===== src/rtl/synth_pkg.sv =====
// Shared types and constants for the poly_synth tone generator:
// waveform encodings, envelope limits and the quarter-wave sine table.
package synth_pkg;

  typedef enum logic [1:0] {
    WAVE_SQUARE = 2'd0,
    WAVE_SAW    = 2'd1,
    WAVE_TRI    = 2'd2,
    WAVE_SINE   = 2'd3
  } wave_e;

  localparam int ENV_W = 8;
  localparam logic [ENV_W-1:0] ENV_MAX = 8'd255;

  localparam int ROM_AW = 6;

  // 128 + round(127*sin(2*pi*i/256)), first quadrant only
  localparam logic [7:0] SINE_Q [64] = '{
    8'd128, 8'd131, 8'd134, 8'd137, 8'd140, 8'd144, 8'd147, 8'd150,
    8'd153, 8'd156, 8'd159, 8'd162, 8'd165, 8'd168, 8'd171, 8'd174,
    8'd177, 8'd179, 8'd182, 8'd185, 8'd188, 8'd191, 8'd193, 8'd196,
    8'd199, 8'd201, 8'd204, 8'd206, 8'd209, 8'd211, 8'd213, 8'd216,
    8'd218, 8'd220, 8'd222, 8'd224, 8'd226, 8'd228, 8'd230, 8'd232,
    8'd234, 8'd235, 8'd237, 8'd239, 8'd240, 8'd241, 8'd243, 8'd244,
    8'd245, 8'd246, 8'd248, 8'd249, 8'd250, 8'd250, 8'd251, 8'd252,
    8'd253, 8'd253, 8'd254, 8'd254, 8'd254, 8'd255, 8'd255, 8'd255
  };

endpackage


===== src/rtl/synth_voice.sv =====
// One DDS voice: phase accumulator and envelope on tick, waveform
// shaping, then envelope multiply; sample valid three cycles after tick.
module synth_voice
  import synth_pkg::*;
#(
  parameter int PHASE_W      = 24,
  parameter int SAMPLE_W     = 8,
  parameter int ATTACK_STEP  = 4,
  parameter int RELEASE_STEP = 1
) (
  input  logic                clk,
  input  logic                rst_n,
  input  logic                tick,
  input  logic                gate,
  input  logic [PHASE_W-1:0]  fcw,
  input  wave_e               wave_sel,
  output logic                active,
  output logic [SAMPLE_W-1:0] sample
);

  logic [PHASE_W-1:0]  phase;
  logic [ENV_W-1:0]    env;
  logic [ENV_W-1:0]    env_nx;
  logic [ENV_W:0]      env_up;
  logic                gate_q;
  wave_e               ws;

  assign env_up = {1'b0, env} + (ENV_W+1)'(ATTACK_STEP);

  always_comb begin
    env_nx = '0;
    if (gate)
      env_nx = (env_up > {1'b0, ENV_MAX}) ? ENV_MAX
                                          : env_up[ENV_W-1:0];
    else if (env > ENV_W'(RELEASE_STEP))
      env_nx = env - ENV_W'(RELEASE_STEP);
  end

  // a finished release parks phase at 0 so the next note starts clean
  always_ff @(posedge clk or negedge rst_n) begin
    if (!rst_n) begin
      phase  <= '0;
      env    <= '0;
      gate_q <= 1'b0;
      ws     <= WAVE_SQUARE;
    end else if (tick) begin
      env    <= env_nx;
      gate_q <= gate;
      ws     <= wave_sel;
      if (!gate && env_nx == '0)
        phase <= '0;
      else
        phase <= phase + fcw;
    end
  end

  assign active = gate_q | (env != '0);

  logic [SAMPLE_W-1:0] p;
  logic [1:0]          quad;
  logic [ROM_AW-1:0]   ridx;
  logic [SAMPLE_W-1:0] rom_v;
  logic [SAMPLE_W-1:0] sin_v;
  logic [SAMPLE_W-1:0] tri_v;
  logic [SAMPLE_W-1:0] wave;
  logic [SAMPLE_W-1:0] wave_q;

  assign p     = phase[PHASE_W-1 -: SAMPLE_W];
  assign quad  = p[SAMPLE_W-1 -: 2];
  assign ridx  = quad[0] ? ~p[SAMPLE_W-3 -: ROM_AW]
                         :  p[SAMPLE_W-3 -: ROM_AW];
  assign rom_v = SAMPLE_W'(SINE_Q[ridx]) << (SAMPLE_W-8);
  assign sin_v = quad[1] ? ~rom_v : rom_v;
  assign tri_v = p[SAMPLE_W-1] ? ~{p[SAMPLE_W-2:0], 1'b0}
                               :  {p[SAMPLE_W-2:0], 1'b0};

  always_comb begin
    wave = p;
    unique case (1'b1)
      (ws == WAVE_SQUARE): wave = {SAMPLE_W{p[SAMPLE_W-1]}};
      (ws == WAVE_SAW):    wave = p;
      (ws == WAVE_TRI):    wave = tri_v;
      (ws == WAVE_SINE):   wave = sin_v;
    endcase
  end

  logic [SAMPLE_W+ENV_W-1:0] prod;

  assign prod = {{ENV_W{1'b0}}, wave_q} * {{SAMPLE_W{1'b0}}, env};

  always_ff @(posedge clk or negedge rst_n) begin
    if (!rst_n) begin
      wave_q <= '0;
      sample <= '0;
    end else begin
      wave_q <= wave;
      sample <= SAMPLE_W'(prod >> ENV_W);
    end
  end

endmodule


===== src/rtl/poly_synth.sv =====
// Polyphonic DDS tone generator for the speaker Pmod: sample divider,
// voices, mixer with master volume, PWM output and amp enable.
module poly_synth
  import synth_pkg::*;
#(
  parameter int NUM_VOICES   = 4,
  parameter int PHASE_W      = 24,
  parameter int SAMPLE_W     = 8,
  parameter int PWM_W        = 8,
  parameter int SAMPLE_DIV   = 2048,
  parameter int ATTACK_STEP  = 4,
  parameter int RELEASE_STEP = 1
) (
  input  logic                          CLK100MHZ,
  input  logic                          ck_rst,
  input  logic [NUM_VOICES-1:0]         gate,
  input  logic [NUM_VOICES*PHASE_W-1:0] fcw,
  input  logic [1:0]                    wave_sel,
  input  logic [3:0]                    volume,
  output logic                          pwm_out,
  output logic                          amp_en,
  output logic                          sample_tick
);

  localparam int VW    = $clog2(NUM_VOICES);
  localparam int MIX_W = SAMPLE_W + VW;
  localparam int DIV_W = $clog2(SAMPLE_DIV);

  // assert immediately, release two clocks later
  logic [1:0] rst_sync;
  logic       rst_n;

  always_ff @(posedge CLK100MHZ or negedge ck_rst) begin
    if (!ck_rst) rst_sync <= '0;
    else         rst_sync <= {rst_sync[0], 1'b1};
  end

  assign rst_n = rst_sync[1];

  logic [DIV_W-1:0] div_cnt;

  always_ff @(posedge CLK100MHZ or negedge rst_n) begin
    if (!rst_n) begin
      div_cnt     <= '0;
      sample_tick <= 1'b0;
    end else begin
      sample_tick <= (div_cnt == '0);
      div_cnt     <= (div_cnt == '0) ? DIV_W'(SAMPLE_DIV-1)
                                     : div_cnt - DIV_W'(1);
    end
  end

  logic [SAMPLE_W-1:0]   vsamp [NUM_VOICES];
  logic [NUM_VOICES-1:0] vact;

  for (genvar v = 0; v < NUM_VOICES; v++) begin : g_voice
    synth_voice #(
      .PHASE_W      (PHASE_W),
      .SAMPLE_W     (SAMPLE_W),
      .ATTACK_STEP  (ATTACK_STEP),
      .RELEASE_STEP (RELEASE_STEP)
    ) u_voice (
      .clk      (CLK100MHZ),
      .rst_n    (rst_n),
      .tick     (sample_tick),
      .gate     (gate[v]),
      .fcw      (fcw[v*PHASE_W +: PHASE_W]),
      .wave_sel (wave_e'(wave_sel)),
      .active   (vact[v]),
      .sample   (vsamp[v])
    );
  end

  logic [MIX_W-1:0]    mix_sum;
  logic [SAMPLE_W-1:0] mix;

  always_comb begin
    mix_sum = '0;
    for (int i = 0; i < NUM_VOICES; i++)
      mix_sum = mix_sum + MIX_W'(vsamp[i]);
  end

  assign mix = SAMPLE_W'(mix_sum >> VW);

  logic [2:0]          tick_sr;
  logic [3:0]          vol_q;
  logic [4:0]          vol_p1;
  logic [SAMPLE_W+4:0] lvl_prod;
  logic [SAMPLE_W-1:0] level;

  assign vol_p1   = {1'b0, vol_q} + 5'd1;
  assign lvl_prod = {5'b0, mix} * (SAMPLE_W+5)'(vol_p1);

  // level only moves once the tick has crossed the voice pipeline
  always_ff @(posedge CLK100MHZ or negedge rst_n) begin
    if (!rst_n) begin
      tick_sr <= '0;
      vol_q   <= '0;
      level   <= '0;
    end else begin
      tick_sr <= {tick_sr[1:0], sample_tick};
      if (sample_tick) vol_q <= volume;
      if (tick_sr[2])  level <= SAMPLE_W'(lvl_prod >> 4);
    end
  end

  logic [PWM_W-1:0] pwm_cnt;

  always_ff @(posedge CLK100MHZ or negedge rst_n) begin
    if (!rst_n) begin
      pwm_cnt <= '0;
      pwm_out <= 1'b0;
      amp_en  <= 1'b0;
    end else begin
      pwm_cnt <= pwm_cnt + PWM_W'(1);
      pwm_out <= (level[SAMPLE_W-1 -: PWM_W] > pwm_cnt);
      amp_en  <= |vact;
    end
  end

endmodule

===== config.mk =====
export PLATFORM = ihp-sg13g2
export DESIGN_NAME = poly_synth
export DESIGN_NICKNAME = d
export VERILOG_FILES = /design/src/rtl/synth_pkg.sv /design/src/rtl/synth_voice.sv /design/src/rtl/poly_synth.sv
export SDC_FILE = /design/constraint.sdc
export NUM_CORES = 1
export LEC_CHECK = 0
export ABC_AREA = 1
export BUFFER_PORTS_ARGS = -buffer_cell sg13g2_buf_4
export CAP_MARGIN = 15
export CORE_MARGIN = 22
export CORE_UTILIZATION = 45
export DETAILED_ROUTE_END_ITERATION = 16
export GPL_TIMING_DRIVEN = 0
export SKIP_CTS_REPAIR_TIMING = 1
export SYNTH_ARGS = -nofsm -noshare
export SYNTH_HDL_FRONTEND = slang
export SYNTH_SLANG_ARGS = --single-unit
export TNS_END_PERCENT = 50

===== constraint.sdc =====
create_clock -name CLK100MHZ -period 8.6 [get_ports CLK100MHZ]
set_input_delay 0.43 -clock CLK100MHZ [delete_from_list [all_inputs] [get_ports CLK100MHZ]]
set_output_delay 0.43 -clock CLK100MHZ [all_outputs]
set_load 0.02 [all_outputs]

; ---- Word-level counts from Yosys, hierarchy flattened
; Memories as Yosys holds them, arrays and structs flattened.
; Index checks and enable logic that the tools add are counted.
[classes]
add_sub_neg = 18
multipliers = 5
order_cmp = 13
n_eq_ne = 3
muxes = 41
bitwise = 20
reduce_logical = 19
[ops]
columns = op, count
row1 = 8-bit two-way mux, 28
row2 = 8-bit case mux with 4 select lines, 4
row3 = 24-bit adder, 4
row4 = 24-bit two-way mux, 4
row5 = 8-bit by 8-bit multiplier with 16-bit output, 4
row6 = 8-bit inverter, 8
row7 = 8-bit by 3-bit adder with 9-bit output (second input constant), 4
row8 = 9-bit by 8-bit > comparator with 1-bit output (second input constant), 4
row9 = 8-bit by 1-bit > comparator with 1-bit output (second input constant), 4
row10 = 8-bit zero test, 4
row11 = 8-bit nonzero test, 4
row12 = 8-bit by 1-bit subtractor with 8-bit output (second input constant), 4
row13 = 7-bit >= comparator (second input constant), 4
row14 = 6-bit inverter with 7-bit output, 4
row15 = 6-bit two-way mux, 4
row16 = 6-bit inverter, 4
row17 = 8-bit by 5-bit multiplier with 12-bit output, 1
row18 = 11-bit zero test, 1
row19 = 11-bit two-way mux, 1
row20 = 11-bit by 1-bit subtractor with 11-bit output (second input constant), 1
row21 = 10-bit by 8-bit adder with 10-bit output, 1
row22 = 9-bit by 8-bit adder with 10-bit output, 1
row23 = 8-bit by 8-bit adder with 9-bit output, 1
row24 = 8-bit by 1-bit adder with 8-bit output (second input constant), 1
row25 = 9 further kinds, 19
[totals]
register_bits = 237
romBits = 2048
input_bits = 108
out_inout_bits = 3
word_cells = 153
mem_count = 4
[memory_table]
columns = memory, words, width, read_ports, rd_ports_with_merged_regs, wr, line
row1 = (name not given), 64, 8, 1, 0, 0, synth_voice.sv:72  ; assign rom_v = SAMPLE_W'(SINE_Q[ridx]) << (SAMPLE_W-8);
row2 = (name not given), 64, 8, 1, 0, 0, synth_voice.sv:72
row3 = (name not given), 64, 8, 1, 0, 0, synth_voice.sv:72
row4 = (name not given), 64, 8, 1, 0, 0, synth_voice.sv:72

; ---- Longest topological paths before layout
; Gate-level depths: netlist of the first run.
[depth]
depth_word = 9
ltp_mapped = 38
mapped_depth_nobuf = 38

; ---- Cells and area by module
; A second synthesis of the first run with hierarchy kept.
[unflattened]
cells_unflattened = 4277
hier_area_um2 = 47765.2
[modules_own_cells]
columns = module, n_inst, cells_per_inst, area_per_inst_um2, seq_area_each_um2
row1 = synth_voice at g_voice[0].u_voice ..., 3, 912, 10160.1, 2498.4
row2 = synth_voice at g_voice[3].u_voice, 1, 959, 10610.0, 2498.4
row3 = poly_synth, 1, 582, 6674.8, 1910.6

; ---- Worst setup path before layout of the first run
; Ideal clock, no wire load.
[synth_timing]
kind = input to register
startpoint = in fcw[1]
endpoint = reg g_voice[0].u_voice.phase[22]
setup_ps = 118
arrival_time_ps = 2632
t_required_ps = 8482
setup_slack_ps = 5850
path_stages = 30
n_path_buf = 1
path_cell_list = xor2_1 > nand2_1 > o21ai_1 > nand2_1 > o21ai_1 > nand2_2 > o21ai_1 > o21ai_1 > o21ai_1 > a21oi_2 > o21ai_1 > buf_4 > inv_1 > o21ai_1 > nand2b_1 > nand2b_1 > nand3_1 > nand2b_2 > nand3_1 > nand2_1 > nand3_1 > nand2_2 > nand3_1 > nand2_2 > nand3_1 > nand2_1 > nand2_1 > nand2b_1 > nand3_1 > nand2_1
[synth_via]
elab_chain_cells = 2
[synth_rtl]
columns = element, line
row1 = "start, declared", poly_synth.sv:17  ; input logic [NUM_VOICES*PHASE_W-1:0] fcw,
row2 = 24-bit adder, synth_voice.sv:53  ; phase <= phase + fcw;
row3 = 24-bit two-way mux, synth_voice.sv:50  ; if (!gate && env_nx == '0)
row4 = "end signal, assigned", synth_voice.sv:53
row5 = "end, declared", synth_voice.sv:21  ; logic [PHASE_W-1:0] phase;
; Every way passes these cells.
; A chain may end at the register's enable or synchronous reset.

; ---- Worst setup path in the final report of the first run
; Ends and elaborated chain as after synthesis.

==> results.md, run 1 <==
* Wl on Metal2 at 50.8 mm
* Syn Nets at 4241
* Core ar. at a little over 100000 um^2
* Min Tclk post-route at roughly 3.2 ns
* Critical Path Stages at 31
* Final wirelength at 96.7 mm
* Fmax at 313 MHz
* Clock Path Buffers at 3
* CP max FO at 4
* Largest net degree at the start of global routing at 9
* Worst Setup Slack, final at ~5.4 ns
* Vias in the first global route at 24.2k
* Max capacitance violation total at 0
* Commonest cells after routing, fill and taps aside: 823 x nand2_1, 536 x inv_1, 411 x nor2_1, 344 x buf_1, 304 x o21ai_1
* Global-route wire length before repair at 151 mm
* Worst hold path class: flip-flop to flip-flop
* Req. time, crit path at a little under 9 ns
* CTS Sinks at 237
* Die ar. at 133000 um^2
* Worst Path Buf+Inv at 3
* DRT iter0 DRCs at 1177
* Root buffer cell: buf_16
* Vias/cell at 5.67
* Post-detail-place hpwl at between 70 and 80 mm
* Initial antenna violation count at 0
* Slew @ Worst Pin at between 0.3 and 0.4 ns
* Hold path endpoint: tick_sr[1]
* Arrival @ worst endpoint at 3.36 ns
* Outcome: completed
* Worst Skew at around 0.0085 ns
* Post-Syn Instances at 4133
* CP top delay family: simple AND/OR/NAND/NOR gates
* Reg-to-reg slack, setup at between 5 and 6 ns
* Via count at 25.1k
* Sequential cell area fraction in the yosys report at 25.1%
* Setup TNS at 0 ns
* CTS tree: built
* Startpoint Class: input pin
* Clock-pin slew on the worst setup and hold paths at 0.03 ns
* DRC Markers at 0
* Synth Register Bits at 237
* Layout Nets at 4526
* Pre-CTS WS at 5.15 ns
* Layout cell share with drive strength beyond 1 at 5.43%
* Starting density of the core at 45.5%
* Final hold vios at 0
* Clock Latency Late Sink at around 0.27 ns
* Fin. max-slew vios at 0
* Row cnt at between 80 and 90
* Crit. End Element: flip-flop
* RSZ-0062 raised after global routing: no
* Slowest stage delay, CP at around 0.26 ns
* # setup viols final at 0
* CP max stage cell: o21ai_1
* Max-slew headroom at 85.2%
* Most common cell after layout, fill and taps aside: nand2_1
* Final ANT Viol Nets at 0
* Crit share post-route at a little under two fifths
* R2R Path End: g_voice[0].u_voice.phase[22]
* Worst Hold Depth at 0
* Die Y at 365 um
* Metal3 wire length at ~42 mm
* Mean post-synth cell area at 11.2 um^2
* Filler Cells Inserted at between 6k and 7k
* Drt wl/cell at 21.9 um
* WL Metal4 at 3.59 mm
* Max-fanout violation count at 0
* Hold Crit Start: tick_sr[0]
* Synth warnings at 1
* Kind of critical path: input pin to flip-flop
* Port Buf Inserts at 106
* Gr ovfl total at 0
* Layout area overhead at 9.57%
* Antenna cell count at 0
* CP dominant cell by count: o21ai_1
* Die Wd at about 360 um
* N_taps at 0
* Yosys cell types at 36
* I/O pin count at 111
* Reg2Reg Launch Point: g_voice[0].u_voice.phase[1]
* H-tree levels at 3
* Final RePlAce weighted congestion at 0.534
* TritonCTS Buffers at 39
* DR pass1 iterations at 5
* Post-Syn Area at ~46000 um^2
* Gr usage total at 9.38%
* FF-to-FF path depth at 30
==> state kept, by name, indices dropped and copies added (netlist names), 2 cells and up <==
| signal | flops |
|---|---|
| g_voice.u_voice.env | 32 |
| level | 8 |
| vol_q | 4 |
| g_voice.u_voice.wave_q | 32 |
| rst_sync | 2 |
| tick_sr | 3 |
| div_cnt | 11 |
| g_voice.u_voice.sample | 32 |
| pwm_cnt | 8 |
| g_voice.u_voice.phase | 96 |
| g_voice.u_voice.gate_q | 4 |
| g_voice.u_voice.ws | 2 |
==> cell families (layout without fill, tap and decap cells) <==
kind of cell / Yosys count / in the layout / share of synthesized area, %
xor gates and xnor gates: 532 / 532 / 16.7
and+or+nand+nor: 1859 / 1859 / 32.3
DFF: 237 / 237 / 25.1
muxes: 2 / 2 / 0.0785
AOI/OAI and AO/OA: 735 / 735 / 15.3
buffers and inverters: 767 / 1053 / 10.4
other: 1 / 1 / 0.0157
==> cells in the mapped netlist (all sizes together) <==
cell type	number	share of area [%]
and2	38	0.75
nand2	863	14
nor4	5	0.12
nand3b	36	0.99
nand3	192	3.8
a21o	41	1.1
nor2b	82	1.6
buf	225	4.0
xnor2	300	9.4
nand4	15	0.35
o21ai	304	6.0
xor2	232	7.3
dfrbpq	237	25
nor2	419	6.6
a221oi	22	0.69
inv	542	6.4
mux2	2	0.079
a22oi	64	1.5
nand2b	151	3.1
a21oi	304	6.0
and3	2	0.055
nor3	38	0.75
tiehi	1	0.016
or2	18	0.36
==> through the flow <==
step | util, % | hold WS (ns) | instance area, um^2 | std cells
floorplan | - | 0.184 | 46200 | 4133
CTS | 49.8 | 0.190 | 50700 | 4419
detailed placement | 48.0 | 0.185 | 48800 | 4377
global placement | 47.0 | 0.185 | 47800 | 4239
global route | 49.8 | 0.195 | 50700 | 4419
finish | 49.8 | 0.190 | 50700 | 4419
==> worst max path at each step <==
stage | slack [ns] | start | endpoint
CTS | 5.46 | g_voice[0].u_voice.env[3] | g_voice[0].u_voice.sample[7]
global route | 5.06 | g_voice[0].u_voice.env[3] | g_voice[0].u_voice.sample[7]
global placement | 2.19 | rst_sync[1] | g_voice[1].u_voice.phase[10]
finish | 5.40 | fcw[1] | g_voice[0].u_voice.phase[22]
floorplan | 4.28 | rst_sync[1] | amp_en
detailed placement | 5.15 | fcw[1] | g_voice[0].u_voice.phase[23]
==> worst reg2reg max path, delay by kind of cell, from the launching register on <==
| kind | cells | stage delay, ns |
|---|---|---|
| xor+xnor | 1 | 0.13 |
| flops | 1 | 0.19 |
| buf+inv | 2 | 0.15 |
| simple gates | 19 | 1.57 |
| compound gates | 8 | 1.02 |
==> layer usage <==
layer | track usage, % | up-vias | part of all wire (%)
Metal5 | 0 | - | 0.022
Metal2 | 22.8 | 10906 | 53
Metal1 | - | 13695 | -
Metal3 | 15.3 | 461 | 44
Metal4 | 0.144 | 4 | 3.7
==> layout make-up <==
cell class | instances | area [um^2] | area share (%)
Sequential cell | 237 | 11600 | 22.9
Multi-Input combinational cell | 3128 | 29800 | 58.8
Tie cell | 1 | 7.26 | 0.0143
Timing Repair Buffer | 244 | 2540 | 5.02
Clock buffer | 42 | 1880 | 3.72
Inverter | 542 | 2960 | 5.85
Buffer | 225 | 1850 | 3.65
Power of run 1 is not shown: default switching activity piles up to over one toggle a cycle in this logic, so the estimate is an artifact.
==> run 2: changes to the inputs <==
==> constraint.sdc (replaced) <==
create_clock -name CLK100MHZ -period 3.2 [get_ports CLK100MHZ]
set_input_delay 0.16 -clock CLK100MHZ [delete_from_list [all_inputs] [get_ports CLK100MHZ]]
set_output_delay 0.16 -clock CLK100MHZ [all_outputs]
set_load 0.02 [all_outputs]
==> run 2 against run 1 <==
Compared with the run above:
- count of clock-buffer cells in the layout is the same
- setup slack lost 5.4 ns
- clock skew is essentially flat
- utilization grew 1.2 points
- via count grew 3.7%
- flip-flop and latch count is the same
- global-route usage is essentially flat
- non-clock buffer count grew 119
==> results.md, run 2 (synthesis results as in run 1) <==
* Max capacitance violation total at 0 (unchanged)
* Largest register FFs at 96 (unchanged)
* Final wirelength at 98.5 mm (+1.8%)
* Clock-pin slew on the worst setup and hold paths at 0.03 ns (about the same)
* Worst hold path class: input pin to flip-flop
* RSZ-0062 raised after global routing: yes
* Outcome: completed
* Reg-to-reg slack, setup at 0.03 ns (-5.41 ns)
* Crit share post-route at between 90% and 100%
* Reg area at 11600 um^2 (+0.19%)
* Top reg by flops: g_voice.u_voice.phase
* CP max stage cell: dfrbpq_2
* Vias/cell at 5.73 (+0.99%)
* Final ANT Viol Nets at 0 (unchanged)
* Arrival @ worst endpoint at 3.32 ns (-0.04 ns)
* Final RePlAce weighted congestion at 0.534 (about the same)
* Req. time, crit path at 3.35 ns (-5.41 ns)
* Commonest cells after routing, fill and taps aside: 788 x nand2_1, 534 x inv_1, 446 x buf_1, 409 x nor2_1, 304 x o21ai_1
* DRT iter0 DRCs at 1163 (-1.2%)
* Antenna cell count at 0 (unchanged)
* Worst Skew at 0.00812 ns (-0.000422 ns)
* Root buffer cell: buf_16
* H-tree levels at 3 (unchanged)
* DRC Markers at 0 (unchanged)
* Multi-input logic area at 30000 um^2 (+0.70%)
* CP Launch Point: g_voice[1].u_voice.phase[1]
* Reg2Reg Launch Point: g_voice[1].u_voice.phase[1]
* Setup TNS at 0 ns (unchanged)
* Global-route wire length before repair at 151 mm (+0.47%)
* Final hold vios at 0 (unchanged)
* Crit. End Element: flip-flop
* Fin. max-slew vios at 0 (unchanged)
* R2R Path End: g_voice[1].u_voice.phase[12]
* I/O pin count at 111 (unchanged)
* Gr usage total at 9.40% (+0.023 points)
* Startpoint Class: flip-flop
* Kind of critical path: flip-flop to flip-flop
* Post-detail-place hpwl at 79.6 mm (+0.54%)
* Max-fanout violation count at 0 (unchanged)
* Port Buf Inserts at 106 (unchanged)
* Max-slew headroom at 85.7% (+0.51 points)
* Clock Latency Late Sink at 0.27 ns (about the same)
* CP max FO at 4 (unchanged)
* # setup viols final at 0 (unchanged)
* Die ar. at 133000 um^2 (unchanged)
* Filler Cells Inserted at 6242 (-1.9%)
* Slowest stage delay, CP at 0.19 ns (-0.07 ns)
* CTS tree: built
* Layout Nets at 4645 (+2.6%)
* CTS Sinks at 237 (unchanged)
* TritonCTS Buffers at 39 (unchanged)
* Via count at 26.0k (+3.7%)
* Vias in the first global route at 24.5k (+1.1%)
* CP dominant cell by count: buf_1
* Most common cell after layout, fill and taps aside: nand2_1
* Die Wd at 365 um (unchanged)
* Layout cell share with drive strength beyond 1 at 7.10% (+1.7 points)
* Crit path to: g_voice[1].u_voice.phase[12]
* N_taps at 0 (unchanged)
* Core ar. at 102000 um^2 (unchanged)
* Starting density of the core at 45.5% (unchanged)
* Worst Hold Depth at 3 (+3)
* Row cnt at 84 (unchanged)
* Gr ovfl total at 0 (unchanged)
* Fin util at 51.0% (+1.2 points)
* Fmax at 315 MHz
* Initial antenna violation count at 0 (unchanged)
* Clock Path Buffers at 3 (unchanged)
* Die Y at 365 um (unchanged)
* Drt wl/cell at 21.7 um (-0.84%)
* Largest net degree at the start of global routing at 9 (unchanged)
* Min Tclk post-route at between 3 and 4 ns
* Layout area overhead at 12.1%
* FF-to-FF path depth at 34 (+13%)
* DR pass1 iterations at 5 (unchanged)
* Slew @ Worst Pin at 0.358 ns (-0.0129 ns)
-- run 2: cell count changes in the layout (fill, tap and decap cells not counted), moves of 11 or more --
| cell | delta |
|---|---|
| a21oi_1 | -11 |
| a21oi_2 | +11 |
| buf_1 | +102 |
| dfrbpq_1 | -12 |
| dfrbpq_2 | +12 |
| nand2_1 | -35 |
| nand2_2 | +35 |
-- run 2: worst min-delay path by stage --
stage                      startpoint          end
after detailed placement   tick_sr[1]   tick_sr[2]
after global placement     tick_sr[1]   tick_sr[2]
after global routing        volume[2]     vol_q[2]
after CTS                   volume[2]     vol_q[2]
final                       volume[0]     vol_q[0]
after floorplan           rst_sync[0]  rst_sync[1]
-- run 2: final cells by class --
class | instances | area share (%)
Buffer | 217 | 3.47
Clock buffer | 42 | 3.63
Inverter | 542 | 5.73
Multi-Input combinational cell | 3128 | 57.9
Sequential cell | 237 | 22.4
Tie cell | 1 | 0.0140
Timing Repair Buffer | 371 | 6.84
-- run 2: per-stage QoR --
stage | worst slack (ns) | hold slack (ns) | instances | area [um^2]
2_1_floorplan | 0.586 | 0.184 | 4133 | 46200
3_3_place_gp | -0.304 | 0.185 | 4239 | 47800
3_5_place_dp | 0.0754 | 0.185 | 4376 | 48800
4_1_cts | 0.0493 | -0.00292 | 4418 | 50600
5_1_grt | -0.216 | 0.00243 | 4538 | 51800
6_report | 0.0272 | 0.0579 | 4538 | 51800
-- run 2: worst max-delay path, delay by kind of cell, from the launching register on --
| family | cells | cell delay [ns] |
|---|---|---|
| AND/OR/NAND/NOR | 9 | 0.75 |
| AO/OA/AOI/OAI | 8 | 0.82 |
| flip-flops | 1 | 0.19 |
| XOR/XNOR | 1 | 0.16 |
| buffers and inverters | 16 | 1.14 |
-- run 2: per-layer routing --
| layer | share of wire [%] | wire length [um] | vias up | track usage, % |
|---|---|---|---|---|
| Metal1 | - | - | 13936 | - |
| Metal2 | 52 | 51500 | 11481 | 22.7 |
| Metal3 | 44 | 43300 | 569 | 15.6 |
| Metal4 | 3.7 | 3650 | 10 | 0.0352 |
| Metal5 | 0.073 | 72 | - | 0 |
Power of run 2 is left out for the same reason.
==> run 3: changes to the inputs <==
--- a/config.mk
+++ b/config.mk
@@ -12,6 +12,7 @@
 export CORE_UTILIZATION = 45
 export DETAILED_ROUTE_END_ITERATION = 16
 export GPL_TIMING_DRIVEN = 0
+export PLACE_DENSITY = 0.6
 export SKIP_CTS_REPAIR_TIMING = 1
 export SYNTH_ARGS = -nofsm -noshare
 export SYNTH_HDL_FRONTEND = slang
==> run 3 against run 2 <==
Compared with the run above:
- hold slack better by 0.0036 ns
- flip-flop and latch count stayed put
- register-to-register slack better by 0.08 ns
- setup slack gained 0.084 ns
- design area fell by 0.76%
- die area is the same
- count of clock-buffer cells in the layout unchanged
==> results.md, run 3 (synthesis results as in run 1) <==
* Reg2Reg Launch Point: g_voice[0].u_voice.phase[1]
* Outcome: completed
* Vias in the first global route at 24.7k (+0.73%)
* Crit. End Element: flip-flop
* Fmax at 324 MHz (+2.7%)
* Vias/cell at 5.69 (-0.68%)
* Reg area at 11600 um^2 (about the same)
* Arrival @ worst endpoint at 3.23 ns (-0.09 ns)
* Max capacitance violation total at 0 (unchanged)
* Commonest cells after routing, fill and taps aside: 794 x nand2_1, 535 x inv_1, 406 x nor2_1, 391 x buf_1, 304 x o21ai_1
* N_taps at 0 (unchanged)
* CTS Sinks at 237 (unchanged)
* Top reg by flops: g_voice.u_voice.phase
* CP max stage cell: dfrbpq_2
* RSZ-0062 raised after global routing: yes
* Via count at 25.5k (-1.8%)
* Reg-to-reg slack, setup at 0.11 ns (+0.08 ns)
* Gr ovfl total at 0 (unchanged)
* Worst Skew at 0.0108 ns (+0.00273 ns)
* Die Wd at 365 um (unchanged)
* Clock Path Buffers at 3 (unchanged)
* Slowest stage delay, CP at 0.19 ns (about the same)
* Final hold vios at 0 (unchanged)
* TritonCTS Buffers at 39 (unchanged)
* CP dominant cell by count: o21ai_1
* CTS tree: built
* Max-fanout violation count at 0 (unchanged)
* Worst hold path class: input pin to flip-flop
* Starting density of the core at 45.5% (unchanged)
* Final ANT Viol Nets at 0 (unchanged)
* Max-slew headroom at 84.5% (-1.2 points)
* Antenna cell count at 0 (unchanged)
* Gr usage total at 9.39% (about the same)
* Initial antenna violation count at 0 (unchanged)
* Final std cells w/o fill at 4485 (-1.2%)
* Clock Latency Late Sink at 0.27 ns (about the same)
* Post-detail-place hpwl at 79.4 mm (-0.29%)
* DRC Markers at 0 (unchanged)
* DR pass1 iterations at 5 (unchanged)
* Most Crowded Layer GR: Metal2
* Placed Instance Area at 48700 um^2 (about the same)
* I/O pin count at 111 (unchanged)
* Pre-CTS WS at 0.0296 ns (-0.0458 ns)
* Die Y at 365 um (unchanged)
* Clock-pin slew on the worst setup and hold paths at 0.03 ns (about the same)
* Crit path to: g_voice[0].u_voice.phase[22]
* Worst Setup Slack, final at 0.111 ns (+0.0840 ns)
* Fin. max-slew vios at 0 (unchanged)
* Fin area at 51400 um^2 (-0.76%)
* Global-route wire length before repair at 151 mm (about the same)
* Startpoint Class: flip-flop
* Root buffer cell: buf_16
* Multi-input logic area at 30000 um^2 (about the same)
* Final RePlAce weighted congestion at 0.520 (-2.7%)
* Slew @ Worst Pin at 0.388 ns (+0.0301 ns)
* Filler Cells Inserted at 6412 (+2.7%)
* Core ar. at 102000 um^2 (unchanged)
* Largest register FFs at 96 (unchanged)
* GR Util Metal2 at 22.7% (+0.035 points)
* CP Launch Point: g_voice[0].u_voice.phase[1]
* Layout cell share with drive strength beyond 1 at 7.22% (+0.13 points)
* Metal3 global-route usage at 15.5% (-0.13 points)
* Req. time, crit path at 3.34 ns (about the same)
* Layout area overhead at 11.3%
* H-tree levels at 3 (unchanged)
* Most common cell after layout, fill and taps aside: nand2_1
* Layout Nets at 4592 (-1.1%)
* Port Buf Inserts at 106 (unchanged)
* Drt wl/cell at 21.7 um (about the same)
* # setup viols final at 0 (unchanged)
* Min Tclk post-route at 3.09 ns (-0.0840 ns)
* CP max FO at 3 (-1)
* Crit share post-route at 96.5% (-2.6 points)
* Kind of critical path: flip-flop to flip-flop
* Die ar. at 133000 um^2 (unchanged)
* FF-to-FF path depth at 31 (-8.8%)
* Placed Instances at 4374 (-0.046%)
* Largest net degree at the start of global routing at 9 (unchanged)
* R2R Path End: g_voice[0].u_voice.phase[22]
* Row cnt at 84 (unchanged)
* Final wirelength at 97.3 mm (-1.2%)
* DRT iter0 DRCs at 1255 (+7.9%)
* Metal4 GRT Util at 0.141% (+0.11 points)
run 3: cell types whose count changed in the layout (fill, tap and decap cells not counted), sizes merged:
cell	before	now
buf	629	577
dlygate4sd3	1	0
run 3: final cells by class:
cell class                      count  area share [%]
Sequential cell                   237            22.6
Timing Repair Buffer              316            6.07
Multi-Input combinational cell   3128            58.3
Clock buffer                       42            3.66
Tie cell                            1          0.0141
Inverter                          542            5.77
Buffer                            219            3.54
run 3: how the worst min path moves through the flow:
stage | from | endpoint | slack (ns) | cells past startpoint
6_report | volume[3] | vol_q[3] | 0.06 | 3
5_1_grt | ck_rst | rst_sync[0] | 0.003 | 1
4_1_cts | ck_rst | rst_sync[1] | 0.005 | 1
3_5_place_dp | rst_sync[0] | rst_sync[1] | 0.18 | 0
3_3_place_gp | tick_sr[0] | tick_sr[1] | 0.18 | 0
2_1_floorplan | rst_sync[0] | rst_sync[1] | 0.18 | 0
run 3: worst max-delay path: cells and delay by family (launching register included):
family | cells | cell delay, ns
and+or+nand+nor | 19 | 1.56
AOI/OAI and AO/OA | 8 | 0.85
buffers and inverters | 3 | 0.25
DFF | 1 | 0.19
xor gates and xnor gates | 1 | 0.12
run 3: per-stage QoR:
stage	hold slack, ns	util [%]	setup TNS (ns)
3_5_place_dp	0.184	48.0	0
2_1_floorplan	0.184	-	0
5_1_grt	0.00290	50.6	-0.779
6_report	0.0615	50.6	0
3_3_place_gp	0.185	47.0	-43.93
4_1_cts	0.00550	49.8	0
run 3: metal layers:
| layer | vias to the layer above | wire length, um |
|---|---|---|
| Metal1 | 13827 | - |
| Metal2 | 11220 | 51100 |
| Metal3 | 468 | 42800 |
| Metal4 | 2 | 3380 |
| Metal5 | - | 14 |
Power of run 3 is left out for the same reason.
